### src/rtl/serial_add_pkg.sv
// Shared definitions for the bit-serial adder controller: FSM state encoding
// and the default operand width.
package serial_add_pkg;

    localparam int SA_WIDTH = 8;

    typedef enum logic [1:0] {
        ST_IDLE = 2'd0,
        ST_RUN  = 2'd1,
        ST_DONE = 2'd2
    } state_t;

endpackage

### src/rtl/serial_adder_ctrl_if.sv
// Operand-request and result handshakes of the serial adder controller.
// The master side issues operands and consumes results; the slave side is the controller.
interface serial_adder_ctrl_if
    import serial_add_pkg::*;
#(
    parameter int WIDTH = SA_WIDTH
);

    logic             start_valid;
    logic             start_ready;
    logic [WIDTH-1:0] op_a;
    logic [WIDTH-1:0] op_b;
    logic             cin_in;
    logic             res_valid;
    logic             res_ready;
    logic [WIDTH-1:0] res_sum;
    logic             res_cout;
    logic             busy;

    modport master (
        output start_valid, op_a, op_b, cin_in, res_ready,
        input  start_ready, res_valid, res_sum, res_cout, busy
    );

    modport slave (
        input  start_valid, op_a, op_b, cin_in, res_ready,
        output start_ready, res_valid, res_sum, res_cout, busy
    );

endinterface

### src/rtl/full_adder.sv
// Single-bit full adder cell, the only arithmetic element of the serial adder.
module full_adder (
    input  logic a,
    input  logic b,
    input  logic cin,
    output logic full_sum,
    output logic full_carry
);

    assign full_sum   = a ^ b ^ cin;
    assign full_carry = (a & b) | (cin & (a ^ b));

endmodule

### src/rtl/serial_adder_ctrl.sv
// Bit-serial adder controller: one full_adder cell sequenced LSB first, one bit
// per clock, between an operand handshake and a result handshake.
module serial_adder_ctrl
    import serial_add_pkg::*;
#(
    parameter int WIDTH = SA_WIDTH
) (
    input  logic                  clk,
    input  logic                  rst,
    serial_adder_ctrl_if.slave    bus
);

    localparam int CNT_W = (WIDTH > 1) ? $clog2(WIDTH) : 1;
    localparam logic [CNT_W-1:0] LAST_BIT = CNT_W'(WIDTH - 1);

    state_t           state;
    state_t           state_next;
    logic [WIDTH-1:0] shift_a;
    logic [WIDTH-1:0] shift_b;
    logic [WIDTH-1:0] sum_sr;
    logic [CNT_W-1:0] cnt;
    logic             carry;
    logic             full_sum;
    logic             full_carry;
    logic             accept;

    assign accept = (state == ST_IDLE) && bus.start_valid;

    full_adder u_fa (
        .a          (shift_a[0]),
        .b          (shift_b[0]),
        .cin        (carry),
        .full_sum   (full_sum),
        .full_carry (full_carry)
    );

    // Datapath and state register; the counter stops at the last bit so it never wraps.
    always_ff @(posedge clk or posedge rst) begin
        if (rst) begin
            state   <= ST_IDLE;
            shift_a <= '0;
            shift_b <= '0;
            sum_sr  <= '0;
            cnt     <= '0;
            carry   <= 1'b0;
        end else begin
            state <= state_next;
            if (accept) begin
                shift_a <= bus.op_a;
                shift_b <= bus.op_b;
                carry   <= bus.cin_in;
                cnt     <= '0;
            end else if (state == ST_RUN) begin
                shift_a <= shift_a >> 1;
                shift_b <= shift_b >> 1;
                sum_sr  <= {full_sum, sum_sr[WIDTH-1:1]};
                carry   <= full_carry;
                if (cnt != LAST_BIT) begin
                    cnt <= cnt + CNT_W'(1);
                end
            end
        end
    end

    // Next-state decode; an unused encoding falls back to IDLE.
    always_comb begin
        state_next = state;
        case (state)
            ST_IDLE: if (accept) state_next = ST_RUN;
            ST_RUN:  if (cnt == LAST_BIT) state_next = ST_DONE;
            ST_DONE: if (bus.res_ready) state_next = ST_IDLE;
            default: state_next = ST_IDLE;
        endcase
    end

    assign bus.start_ready = (state == ST_IDLE);
    assign bus.res_valid   = (state == ST_DONE);
    assign bus.busy        = (state == ST_RUN) || (state == ST_DONE);
    assign bus.res_sum     = sum_sr;
    assign bus.res_cout    = carry;

endmodule

### src/flat_wrapper.sv
// flat-port wrapper written by rule: the top's interface ports become plain ports
module serial_adder_ctrl_flat import serial_add_pkg::*;
#(
    parameter int WIDTH = SA_WIDTH
)
  (clk, rst, bus_start_valid, bus_op_a, bus_op_b, bus_cin_in, bus_res_ready, bus_start_ready, bus_res_valid, bus_res_sum, bus_res_cout, bus_busy);
  serial_adder_ctrl_if #(.WIDTH(WIDTH)) bus_i ();
  input  logic clk;
  input  logic rst;
  input wire logic [$bits(bus_i.start_valid)-1:0] bus_start_valid;
  input wire logic [$bits(bus_i.op_a)-1:0] bus_op_a;
  input wire logic [$bits(bus_i.op_b)-1:0] bus_op_b;
  input wire logic [$bits(bus_i.cin_in)-1:0] bus_cin_in;
  input wire logic [$bits(bus_i.res_ready)-1:0] bus_res_ready;
  output wire logic [$bits(bus_i.start_ready)-1:0] bus_start_ready;
  output wire logic [$bits(bus_i.res_valid)-1:0] bus_res_valid;
  output wire logic [$bits(bus_i.res_sum)-1:0] bus_res_sum;
  output wire logic [$bits(bus_i.res_cout)-1:0] bus_res_cout;
  output wire logic [$bits(bus_i.busy)-1:0] bus_busy;
  assign bus_i.start_valid = bus_start_valid;
  assign bus_i.op_a = bus_op_a;
  assign bus_i.op_b = bus_op_b;
  assign bus_i.cin_in = bus_cin_in;
  assign bus_i.res_ready = bus_res_ready;
  assign bus_start_ready = bus_i.start_ready;
  assign bus_res_valid = bus_i.res_valid;
  assign bus_res_sum = bus_i.res_sum;
  assign bus_res_cout = bus_i.res_cout;
  assign bus_busy = bus_i.busy;
  serial_adder_ctrl #(.WIDTH(WIDTH)) u_core (.clk(clk), .rst(rst), .bus(bus_i));
endmodule
### config.mk
export PLATFORM = ihp-sg13g2
export DESIGN_NAME = serial_adder_ctrl_flat
export DESIGN_NICKNAME = d
export VERILOG_FILES = /design/src/rtl/serial_add_pkg.sv /design/src/rtl/serial_adder_ctrl_if.sv /design/src/rtl/full_adder.sv /design/src/rtl/serial_adder_ctrl.sv /design/src/flat_wrapper.sv
export SDC_FILE = /design/constraint.sdc
export NUM_CORES = 1
export LEC_CHECK = 0
export BUFFER_PORTS_ARGS = -buffer_cell sg13g2_buf_2
export CAP_MARGIN = 15
export CORE_UTILIZATION = 53
export CTS_CLUSTER_DIAMETER = 30
export DETAILED_ROUTE_END_ITERATION = 8
export PLACE_DENSITY = 0.8
export REMOVE_ABC_BUFFERS = 1
export SLEW_MARGIN = 20
export SYNTH_ARGS = -nofsm -noshare
export SYNTH_HDL_FRONTEND = slang
export SYNTH_SLANG_ARGS = --single-unit
### constraint.sdc
create_clock -name clk -period 1 [get_ports clk]
set_input_delay 0.05 -clock clk [delete_from_list [all_inputs] [get_ports clk]]
set_output_delay 0.05 -clock clk [all_outputs]
set_load 0.01 [all_outputs]
======== Word level (Yosys, flattened, before mapping) ========
Cells that the tools add are included.
cells by class
  add/subtract/negate cells ............... 1
  equal/unequal tests ..................... 7
  multiplexer cells ....................... 13
  bitwise logic cells ..................... 6
  reductions and logical operators ........ 8
operators with widths
  operator               number
  $mux W8                4
  $mux W3                3
  $mux W2                3
  $pmux W2 S3            1
  $ne A2 B1 Y1 const B   2
  $reduce_and A2 Y1      2
  $reduce_bool A2 Y1     2
  $add A3 B1 Y3 const B  1
  $eq A3 B3 Y1 const B   1
  $ne A3 B3 Y1 const B   1
  $reduce_and A3 Y1      1
  $and A1 B1 Y1          2
  $eq A2 B1 Y1 const B   1
  $eq A2 B2 Y1 const B   1
  $logic_not A2 Y1       1
  $mux W1                2
  $ne A2 B2 Y1 const B   1
  $xor A1 B1 Y1          2
  $logic_and A1 B1 Y1    1
  $logic_or A1 B1 Y1     1
  $not A1 Y1             1
  $or A1 B1 Y1           1
word-level totals
  register bits ........................... 30
  bits of input ports ..................... 21
  output and inout port bits .............. 12
  word-level logic and storage cells ...... 41

======== Longest topological paths before layout ========
Gate-level depths: netlist of run 1.
  depth after elaboration ................. 5
  mapped depth ............................ 6
  mapped depth without buffers ............ 4

======== Modules after synthesis ========
A second synthesis of run 1 with hierarchy kept.
second synthesis, totals
  cell total of the unflattened synthesis .. 129
  area total of the unflattened synthesis .. 2557.7 µm²
modules (own cells, without submodules)
  module             times used  cells each  area an instance (µm²)  sequential area each (µm²)
  serial_adder_ctrl  1           124         2505.1                  1469.7
  full_adder         1           5           52.6                    0.0

======== Worst setup path before layout of run 1 ========
Ideal clock, no wire load.
  kind .................................... reg-to-reg
  start point ............................. reg u_core.state[0]
  end point ............................... reg u_core.carry (netlist: u_core.bus.res_cout)
  setup time .............................. 0.122 ns
  arrival time ............................ 0.709 ns
  required time ........................... 0.878 ns
  setup slack ............................. 0.169 ns
  cell stages (with the launch flop) ...... 6
  buffers on the path ..................... 2
  period minus slack after synthesis ...... 0.831 ns
  cell sequence ........................... dfrbpq_1 nor2_2 and2_1 buf_8 buf_8 mux2_1
between the ends
  word-level cells in the longest chain between the ends .. 3
  elaborated cells on any way between the ends .. 5
  classes of those cells .................. 1 x eq/ne; 1 x mux; 3 x reduce/logical
ends and longest elaborated chain
  what                                                  line                     text
  from (decl)                                           serial_adder_ctrl.sv:16  state_t state;
  from (signal assigned)                                serial_adder_ctrl.sv:47  state <= state_next;
  $logic_not A2 Y1 *                                    -
  via bus_start_ready                                   flat_wrapper.sv:15       output wire logic [$bits(bus_i.start_ready)-1:0] bus_start_ready;
  $logic_and A1 B1 Y1 *                                 serial_adder_ctrl.sv:27  assign accept = (state == ST_IDLE) && bus.start_valid;
  $mux W1 / $reduce_bool A2 Y1 (equally long branches)  -
  to (signal assigned)                                  serial_adder_ctrl.sv:51  carry <= bus.cin_in;
  to (signal assigned)                                  serial_adder_ctrl.sv:57  carry <= full_carry;
  to (decl)                                             serial_adder_ctrl.sv:22  logic carry;
Mark *: on every way through the listed nets, which the timed path passes. The rest lies on a longest branch.
A chain may end at the register's enable or synchronous reset.

======== Final worst setup path of run 1 ========
  start point ............................. reg u_core.state[0]
  end point ............................... reg u_core.carry (netlist: u_core.bus.res_cout)
between the ends
  word-level cells in the longest chain between the ends .. 3
  elaborated cells on any way between the ends .. 5
  classes of those cells .................. 1 x eq/ne; 1 x mux; 3 x reduce/logical
ends and longest elaborated chain
  what                                                  line
  $logic_not A2 Y1                                      serial_adder_ctrl.sv:27
  $logic_and A1 B1 Y1                                   serial_adder_ctrl.sv:27
  $mux W1 / $reduce_bool A2 Y1 (equally long branches)  -
Several ways; a longest one is shown, not always the timed one.

==> impl_metrics.csv, run 1 <==
group,metric,value,unit
critical_path,end_kind,"flip-flop",
floorplan,die_area,0.01060,mm²
synthesis,synth_seq_cells,30,
clocking,cts_tree,"done",
routing,wirelength_metal2,2.309,mm
grt,grt_usage,5.900,%
clocking,cts_inserted_buffers,9,
pwr,ir_worst_vdd,6.950,mV
routing,routed-wl-metal3,1.851,mm
clocking,cts_max_level,3,
critical_path,worstReg2RegEnd,"u_core.bus.res_cout$_DFFE_PP0P_",
synthesis,synthSimpleGateAreaFrac,14.68,%
critical_path,critical_path.top_delay_family,"flip-flops",
clocking,insertion_delay,230,ps
timing,tightest_slew,220.4,ps
timing,rsz0062_at_grt,"false",
synthesis,yosys.area.top_type,"dfrbpq_1",
pwr,p_total,4.304,mW
synthesis,synth.avg_cell_area,19.58,µm²
pwr,leakagePower,104.6,nW
routing,routed_via_density,5.852,
critical_path,required,1120,ps
critical_path,crit_cells,5,
critical_path,critical_path_peak_fanout,7,
grt,grt_pass1_wl,6.624,mm
finish,layout.nets,203,
floorplan,std_cell_rows,17,
routing,post-route-drc-count,0,
synthesis,yosysWarnings,1,
routing,wl_per_cell,23.33,µm
finish,final_layout_size_suffix_gt1_share,27.47,%
synthesis,syn_area,0.002448,mm²
critical_path,reg2reg_slack,120,ps
grt,antenna_found_initial,0,
timing,drv_fanout,0,
routing,wirelength,4.246,mm
flow_run,maxCapViolCount,0,
critical_path,cp.buffers_inverters,1,
timing,slew_violations,0,
timing,skew,4.012,ps
placement,dp_hpwl,3.189,mm
synthesis,synth_compound_area_share,11.03,%
floorplan,n_tap_cell,0,
placement,gp_congestion,0.5161,
floorplan,ios,33,
timing,fmax,1139,MHz
critical_path,cp-start-kind,"flip-flop",
min_path,holdPathEnd,"u_core.shift_a[2]$_DFFE_PP0P_",
critical_path,max_stage_delay,220,ps
floorplan,initial_utilization,56.28,%
finish,diodes,0,
routing,metal4_length,86,µm
pwr,power.density,1472,mW/mm²
floorplan,die_y,103.0,µm
clocking,root_buffer,"buf_2",
floorplan,die_x,103.0,µm
routing,drt_first_iter_violations,83,
timing,final-hold-violation-count,0,
grt,grt_pass1_vias,1101,
routing,detail-route-antenna-nets,0,
synthesis,synth_xor_area_share,1.186,%
min_path,holdPathStages,3,
min_path,hp-start,"bus_op_a[2]",
routing,routed-via-count,1065,
synthesis,synthCells,125,
placement,dp_slack,57.27,ps
floorplan,core_area,0.004349,mm²
critical_path,critical_path_class,"flip-flop to flip-flop",
synthesis,synthDominantCellAreaShare,60.06,%
timing,setup_violations,0,
timing,fin_ws,122.3,ps
timing,max_slew_margin,91.21,%
clocking,clkTransAtPathRegs,50,ps
clocking,clockBufferDepth,2,
synthesis,ys_seq_area_share,60.06,%
critical_path,cpMostUsedCell,"a21oi_1",
critical_path,cp.arrival,1000,ps
synthesis,synth_cell_types,22,
synthesis,synthTopCellsByArea,"dfrbpq_1 60%, nand2_1 10%, a22oi_1 6.2%, mux2_1 5.9%, buf_8 4.8%",
placement,io_buffer_count,32,
critical_path,ff2ff_path_depth,5,
clocking,cts_setup_buffers,0,
clocking,cts.sinks,30,
critical_path,path_cells,"nor2b_1 > buf_4 > a21oi_1 > a21oi_1 > mux2_1",
min_path,hp-class,"input port to flip-flop",
grt,overflow,0,
run_status,status,"finished clean",
timing,whs,18.01,ps
critical_path,cp_slowest_cell,"dfrbpq_2",
synthesis,yosys-mux-area-fraction,5.932,%
routing,dr.pass1.iters,4,
grt,grt_max_degree,9,
finish,area_delta_synth_final,19.42,%
synthesis,synth_comb_area_leader,"simple AND/OR/NAND/NOR gates",
critical_path,reg2reg_from,"u_core.state[0]$_DFFE_PP0P_",
timing,fin_crit,877.7,ps
timing,fin_crit_sh,87.77,%
timing,tns,0,ps
-- cell usage after synthesis --
cell type and n:
inv_1 6, or2_1 1, nand3_1 2, a221oi_1 1, nor3_1 2, buf_4 1
nand2b_2 1, buf_8 5, nand2b_1 1, nor2_1 1, buf_2 1, nand2_1 35
o21ai_1 6, and2_1 1, a21o_1 1, dfrbpq_1 30, xnor2_1 2, nor2_2 1
a21oi_1 4, mux2_1 8, a22oi_1 14, nor2b_1 1
-- cell type report --
type	count	area (µm²)
clock buffer	9	81.65
fill	220	1426
sequential	30	1471
inverter	6	32.66
clock inverter	2	10.89
multi-input combinational	82	805.6
timing repair buffer	53	520.7
-- where the power goes --
| group | internal, mW | switching, mW | total (mW) |
|---|---|---|---|
| Sequential | 2.37 | 0.223 | 2.59 |
| Combinational | 0.640 | 0.627 | 1.27 |
| Clock | 0.182 | 0.261 | 0.443 |
-- how the worst max path moves through the flow --
stage | from | slack (ps) | to
after floorplan | u_core.state[0]$_DFFE_PP0P_ | -310 | u_core.cnt[1]$_DFFE_PP0P_
after global placement | u_core.state[0]$_DFFE_PP0P_ | 100 | u_core.shift_a[5]$_DFFE_PP0P_
after detailed placement | u_core.state[0]$_DFFE_PP0P_ | 60 | u_core.shift_a[5]$_DFFE_PP0P_
after CTS | u_core.state[0]$_DFFE_PP0P_ | 30 | u_core.shift_a[5]$_DFFE_PP0P_
after global routing | u_core.state[1]$_DFFE_PP0P_ | 30 | bus_busy
final | u_core.state[0]$_DFFE_PP0P_ | 120 | u_core.bus.res_cout$_DFFE_PP0P_
-- per-stage QoR --
stage | util (%) | cell area (µm²) | instances
floorplan | - | 2306 | 118
global placement | 62.12 | 2702 | 164
detailed placement | 62.12 | 2702 | 164
CTS | 65.75 | 2859 | 179
global route | 67.21 | 2923 | 182
finish | 67.21 | 2923 | 182
-- worst min-delay path, stage by stage --
cell     delay [ps]
buf_2            50
a22oi_1          60
nand2_1          30
-- metal layers --
layer	GRT usage [%]	part of all wire [%]
Metal4	0	2.0
Metal2	15.39	54
Metal3	9.038	44
Metal5	0	0
-- placed cells by master, fill, tap and decap left out, types with 2 or more instances in the layout --
| cell type | n |
|---|---|
| xnor2_1 | 2 |
| o21ai_1 | 6 |
| dlygate4sd3_1 | 7 |
| nand3_1 | 2 |
| nor3_1 | 2 |
| mux2_1 | 8 |
| buf_2 | 45 |
| nand2_1 | 35 |
| a21oi_1 | 4 |
| a22oi_1 | 14 |
| buf_1 | 9 |
| inv_1 | 8 |
| dfrbpq_1 | 29 |
-- registers in the layout (all words and copies together), names as in the netlist --
name and flops:
u_core.bus.res_cout 1, u_core.bus.res_sum 8, u_core.cnt 3, u_core.shift_a 8
u_core.shift_b 8, u_core.state 2
-- cells by family (layout without fill, tap and decap cells) --
| kind of cell | after synthesis | after routing |
|---|---|---|
| and+or+nand+nor | 46 | 46 |
| DFF | 30 | 30 |
| AOI/OAI and AO/OA | 26 | 26 |
| buffers and inverters | 13 | 70 |
| muxes | 8 | 8 |
| xor gates and xnor gates | 2 | 2 |
-- what timing repair did --
| action | 4_1_cts | 5_1_grt |
|---|---|---|
| resized for setup | 0 | 6 |
| hold buffers | 4 | 3 |
| hold endpoints to repair | 4 | 3 |
| setup endpoints to repair | 0 | 17 |
Power figures use the tool's default switching activity.
==> run 2: changes to the inputs <==
- CORE_UTILIZATION: 53 -> 48
- PLACE_DENSITY: 0.8 -> 0.77
- clock period: 1 -> 0.8 ns (I/O delays scaled with it)
==> impl_metrics.csv, run 2 (same netlist as run 1, synthesis figures left out) <==
group,metric,value,unit
clocking,cts_max_level,3,
finish,area_delta_synth_final,30.17,%
routing,wl_per_cell,23.77,µm
critical_path,cp_slowest_cell,"dfrbpq_2",
timing,fin_crit,815.9,ps
timing,slew_violations,0,
routing,dr.pass1.iters,4,
grt,grt_usage,5.739,%
floorplan,n_tap_cell,0,
clocking,root_buffer,"buf_4",
run_status,violations,"negative setup slack",
finish,mostFrequentLayoutCells,"37 x buf_2, 28 x dfrbpq_1, 22 x nand2_1, 14 x a22oi_1, 13 x nand2_2",
timing,rsz0062_at_grt,"true",
floorplan,ios,33,
floorplan,core_area,0.004834,mm²
floorplan,die_x,106.4,µm
floorplan,die_y,106.4,µm
routing,wirelength_metal2,2.594,mm
timing,setup_violations,4,
clocking,cts.sinks,30,
finish,fillers,233,
routing,routed_via_density,5.764,
min_path,hp-class,"input port to flip-flop",
timing,skew,3.457,ps
critical_path,path_cells,"buf_2 > nand2b_2 > o21ai_1 > a21oi_2 > mux2_1",
critical_path,required,900,ps
placement,dp_hpwl,3.289,mm
critical_path,cp-start-kind,"flip-flop",
routing,detail-route-antenna-nets,0,
finish,multiInputGateArea,872.7,µm²
timing,drv_fanout,0,
grt,grt_pass1_vias,1070,
routing,wirelength,4.540,mm
timing,fmax,1226,MHz
grt,antenna_found_initial,0,
placement,gp_congestion,0.4929,
finish,final_layout_size_suffix_gt1_share,39.79,%
critical_path,end_kind,"flip-flop",
finish,regArea,0.001473,mm²
run_status,status,"finished, violations left",
routing,routed-via-count,1101,
pwr,leakagePower,127.4,nW
finish,final_common_cell,"buf_2",
floorplan,die_area,0.01132,mm²
finish,final-instance-count-excl-fill,191,
clocking,clkTransAtPathRegs,40,ps
routing,metal4_length,105,µm
timing,final-hold-violation-count,0,
routing,drt_first_iter_violations,79,
floorplan,initial_utilization,50.64,%
grt,overflow,0,
finish,diodes,0,
placement,dp_cells,169,
flow_run,maxCapViolCount,0,
critical_path,critical_path_class,"flip-flop to flip-flop",
placement,io_buffer_count,32,
timing,max_slew_margin,90.42,%
timing,fin_crit_sh,102.0,%
critical_path,reg2reg_slack,-20,ps
timing,tightest_slew,240.1,ps
routing,post-route-drc-count,0,
critical_path,cp.arrival,920,ps
grt,grt_max_degree,9,
clocking,cts_tree,"done",
clocking,clockBufferDepth,2,
pwr,power.density,1920,mW/mm²
timing,fin_ws,-15.93,ps
clocking,insertion_delay,220,ps
routing,routed-wl-metal3,1.840,mm
floorplan,std_cell_rows,18,
critical_path,max_stage_delay,200,ps
finish,fin_util,65.92,%
critical_path,critical_path_peak_fanout,4,
finish,layout.nets,212,
grt,grt_pass1_wl,6.724,mm
pwr,ir_worst_vdd,43.56,mV
clocking,cts_inserted_buffers,9,
-- run 2: changes by cell type in the layout (fill, tap and decap cells not counted), sizes merged --
cell         delta
dlygate4sd3     -2
buf            +11
-- run 2: what timing repair did --
item	in CTS	in global routing
pin swaps	1	4
endpoints found under the setup margin	26	28
hold buffers	4	1
setup buffers	2	5
gates resized for setup	7	24
hold endpoints to repair	4	1
gates cloned	0	0
-- run 2: routing by layer --
layer / track usage [%] / part of all wire [%]
Metal5: 0 / 0
Metal4: 0 / 2.3
Metal3: 8.240 / 41
Metal2: 15.63 / 57
-- run 2: worst paths after layout --
| check | start | endpoint | depth (start not counted) |
|---|---|---|---|
| min | bus_op_a[4] | u_core.shift_a[4]$_DFFE_PP0P_ | 3 |
| max in group asynchronous | rst | u_core.shift_b[6]$_DFFE_PP0P_ | 3 |
| max reg2reg | u_core.state[0]$_DFFE_PP0P_ | u_core.bus.res_cout$_DFFE_PP0P_ | 5 |
| min reg2reg | u_core.shift_a[3]$_DFFE_PP0P_ | u_core.shift_a[3]$_DFFE_PP0P_ | 2 |
| min in group asynchronous | rst | u_core.shift_a[0]$_DFFE_PP0P_ | 2 |
| max | u_core.state[0]$_DFFE_PP0P_ | u_core.bus.res_cout$_DFFE_PP0P_ | 5 |
-- run 2: layout make-up --
class | count | area share (%)
Inverter | 6 | 1.025
Timing Repair Buffer | 62 | 20.90
Clock inverter | 2 | 0.3417
Clock buffer | 9 | 4.100
Multi-Input combinational cell | 82 | 27.39
Sequential cell | 30 | 46.24
-- run 2: critical path, delay by kind of cell (launching register included) --
family	cells	cell delay [ps]
muxes	1	110
AOI/OAI and AO/OA	2	230
and+or+nand+nor	1	70
buffers and inverters	1	80
DFF	1	200
-- run 2: power breakdown --
| group | switching, mW | total [mW] | internal [mW] |
|---|---|---|---|
| Combinational | 0.909 | 2.08 | 1.17 |
| Sequential | 0.300 | 3.28 | 2.98 |
| Clock | 0.346 | 0.763 | 0.417 |
-- run 2: per-stage QoR --
stage | instance area (µm²) | hold WS, ps | total power, mW | setup TNS [ps] | setup slack, ps
global route | 3186 | 20.56 | 6.471 | -1081 | -78.26
detailed placement | 2776 | 193.1 | 4.935 | -455.9 | -36.34
global placement | 2776 | 193.9 | 4.869 | -134.6 | -14.54
finish | 3186 | 22.35 | 6.116 | -24.70 | -15.93
floorplan | 2306 | 121.2 | 4.181 | -9806 | -510.3
CTS | 3030 | 11.74 | 5.826 | -137.0 | -20.46
==> run 3: changes to the inputs <==
- PLACE_DENSITY: 0.77 -> 0.76
- SYNTH_HIERARCHICAL: default -> 1
==> impl_metrics.csv, run 3 <==
group,metric,value,unit
timing,rsz0062_at_grt,"true",
placement,dp_hpwl,3.543,mm
clocking,insertion_delay,210,ps
synthesis,synth_common_cells,"35 x o21ai_1, 30 x dfrbpq_1, 15 x a22oi_1",
critical_path,cp.arrival,810,ps
grt,grt_pass1_wl,7.560,mm
critical_path,required,760,ps
floorplan,ios,33,
synthesis,synth_seq_cells,30,
routing,routed-via-count,1180,
clocking,cts.sinks,30,
timing,fin_crit,853.1,ps
clocking,clockBufferDepth,2,
grt,grt_usage,5.944,%
grt,overflow,0,
synthesis,synth.avg_cell_area,19.83,µm²
critical_path,crit_cells,4,
run_status,status,"finished, violations left",
routing,dr.pass1.iters,4,
critical_path,cp_slowest_cell,"dfrbpq_2",
floorplan,initial_utilization,51.88,%
grt,grt_max_degree,9,
timing,skew,2.537,ps
critical_path,ff2ff_path_depth,4,
timing,fmax,1172,MHz
timing,tns,-113.0,ps
routing,wirelength,5.003,mm
routing,routed_via_density,6.082,
synthesis,synthFlopType,"dfrbpq_1",
finish,final_cell_area,0.003250,mm²
floorplan,core_area,0.004932,mm²
finish,diodes,0,
pwr,p_total,6.192,mW
timing,final-hold-violation-count,0,
critical_path,critical_path.top_delay_family,"flip-flops",
routing,post-route-drc-count,0,
synthesis,syn_area,0.002558,mm²
timing,max_slew_margin,90.36,%
synthesis,yosysWarnings,5,
synthesis,synthCells,129,
clocking,clkTransAtPathRegs,40,ps
critical_path,critical_path_peak_fanout,6,
grt,grt_pass1_vias,1184,
clocking,cts_max_level,3,
timing,fin_ws,-53.14,ps
critical_path,critical_path_class,"flip-flop to primary output",
timing,setup_violations,6,
synthesis,synthDominantCellAreaShare,57.46,%
run_status,violations,"negative setup slack",
routing,detail-route-antenna-nets,0,
synthesis,synthTopCellsByArea,"dfrbpq_1 57%, o21ai_1 12%, a22oi_1 6.4%, mux2_1 5.7%, buf_16 3.5%",
synthesis,synth_cell_types,23,
floorplan,die_x,108.0,µm
pwr,power.density,1906,mW/mm²
pwr,ir_worst_vdd,22.48,mV
critical_path,cp.buffers_inverters,2,
clocking,cts_tree,"done",
synthesis,ys_seq_area_share,57.46,%
finish,layout.nets,215,
placement,place_area,0.002885,mm²
placement,gp_congestion,0.5030,
finish,mostFrequentLayoutCells,"41 x buf_2, 35 x o21ai_1, 28 x dfrbpq_1, 15 x a22oi_1, 12 x buf_1",
pwr,leakagePower,128.3,nW
placement,io_buffer_count,32,
finish,final_common_cell,"buf_2",
min_path,hp-class,"input port to flip-flop",
floorplan,die_y,108.0,µm
critical_path,cp-start-kind,"flip-flop",
grt,antenna_found_initial,0,
floorplan,die_area,0.01167,mm²
routing,wl_per_cell,25.79,µm
finish,area_delta_synth_final,27.02,%
synthesis,yosys.area.top_type,"dfrbpq_1",
critical_path,max_stage_delay,210,ps
timing,tightest_slew,241.8,ps
clocking,root_buffer,"buf_4",
critical_path,end_kind,"primary output",
timing,drv_fanout,0,
floorplan,n_tap_cell,0,
clocking,cts_inserted_buffers,9,
timing,whs,18.38,ps
floorplan,std_cell_rows,18,
finish,final_layout_size_suffix_gt1_share,35.57,%
min_path,holdPathStages,3,
flow_run,maxCapViolCount,0,
synthesis,yosysMostFrequentCell,"o21ai_1",
timing,slew_violations,0,
timing,fin_crit_sh,106.6,%
critical_path,path_cells,"nor2b_2 > buf_8 > or2_1 > buf_2",
routing,drt_first_iter_violations,73,
-- run 3: power breakdown --
| group | total (mW) | internal, mW | switching [mW] |
|---|---|---|---|
| Sequential | 3.26 | 2.95 | 0.310 |
| Combinational | 2.17 | 1.23 | 0.937 |
| Clock | 0.764 | 0.418 | 0.346 |
| Total | 6.19 | 4.60 | 1.59 |
-- run 3: timing repair --
action                     in CTS  in global routing
gates resized for setup         6                 16
hold endpoints to repair        1                  0
hold buffers                    1                  0
pin swaps                       0                  3
setup endpoints to repair      21                 31
setup buffers                   4                  5
-- run 3: layer usage --
| metal | routed length (µm) | share of wire [%] | track usage (%) | up-vias |
|---|---|---|---|---|
| Metal1 | - | - | - | 618 |
| Metal2 | 3095 | 62 | 17.04 | 540 |
| Metal3 | 1845 | 37 | 7.877 | 22 |
| Metal4 | 62 | 1.2 | 0.1215 | 0 |
| Metal5 | 0 | 0 | 0 | - |
-- run 3: logic make-up after synthesis --
logic type             Yosys count  share of synthesized area (%)
multiplexers                     8                          5.675
flip-flops                      30                          57.46
AND/OR/NAND/NOR                 18                          6.526
XOR/XNOR                         2                          1.135
AO/OA/AOI/OAI                   56                          21.05
buffers and inverters           15                          8.158
-- run 3: worst paths after layout --
check | start | to | slack, ps
setup / recovery | u_core/state[0]$_DFFE_PP0P_ | bus_busy | -50
hold / removal | bus_op_a[7] | u_core/shift_a[7]$_DFFE_PP0P_ | 20
setup reg to reg | u_core/state[0]$_DFFE_PP0P_ | u_core/state[1]$_DFFE_PP0P_ | -30
hold reg to reg | u_core/shift_a[2]$_DFFE_PP0P_ | u_core/shift_a[2]$_DFFE_PP0P_ | 300
max in group asynchronous | rst | u_core/shift_b[0]$_DFFE_PP0P_ | 400
min in group asynchronous | rst | u_core/bus.res_sum[7]$_DFFE_PP0P_ | 90
-- run 3: metrics by stage --
step                setup slack, ps  instances  utilization, %
floorplan                    -264.9        120               -
global placement              3.071        173           58.50
detailed placement           -42.08        173           58.50
CTS                          -44.16        189           62.95
global route                 -108.5        194           65.89
finish                       -53.14        194           65.89
-- run 3: final cells by class --
cell class / count / area, µm²
clock buffer: 9 / 130.6
clock inverter: 2 / 10.89
fill: 249 / 1682
inverter: 6 / 32.66
multi-input combinational: 84 / 901.8
sequential: 30 / 1473
timing repair buffer: 63 / 700.4
-- run 3: worst min-delay path: cells and delay by family --
kind	cells	cell delay, ps
buffers and inverters	1	60
AND/OR/NAND/NOR	1	50
AO/OA/AOI/OAI	1	50
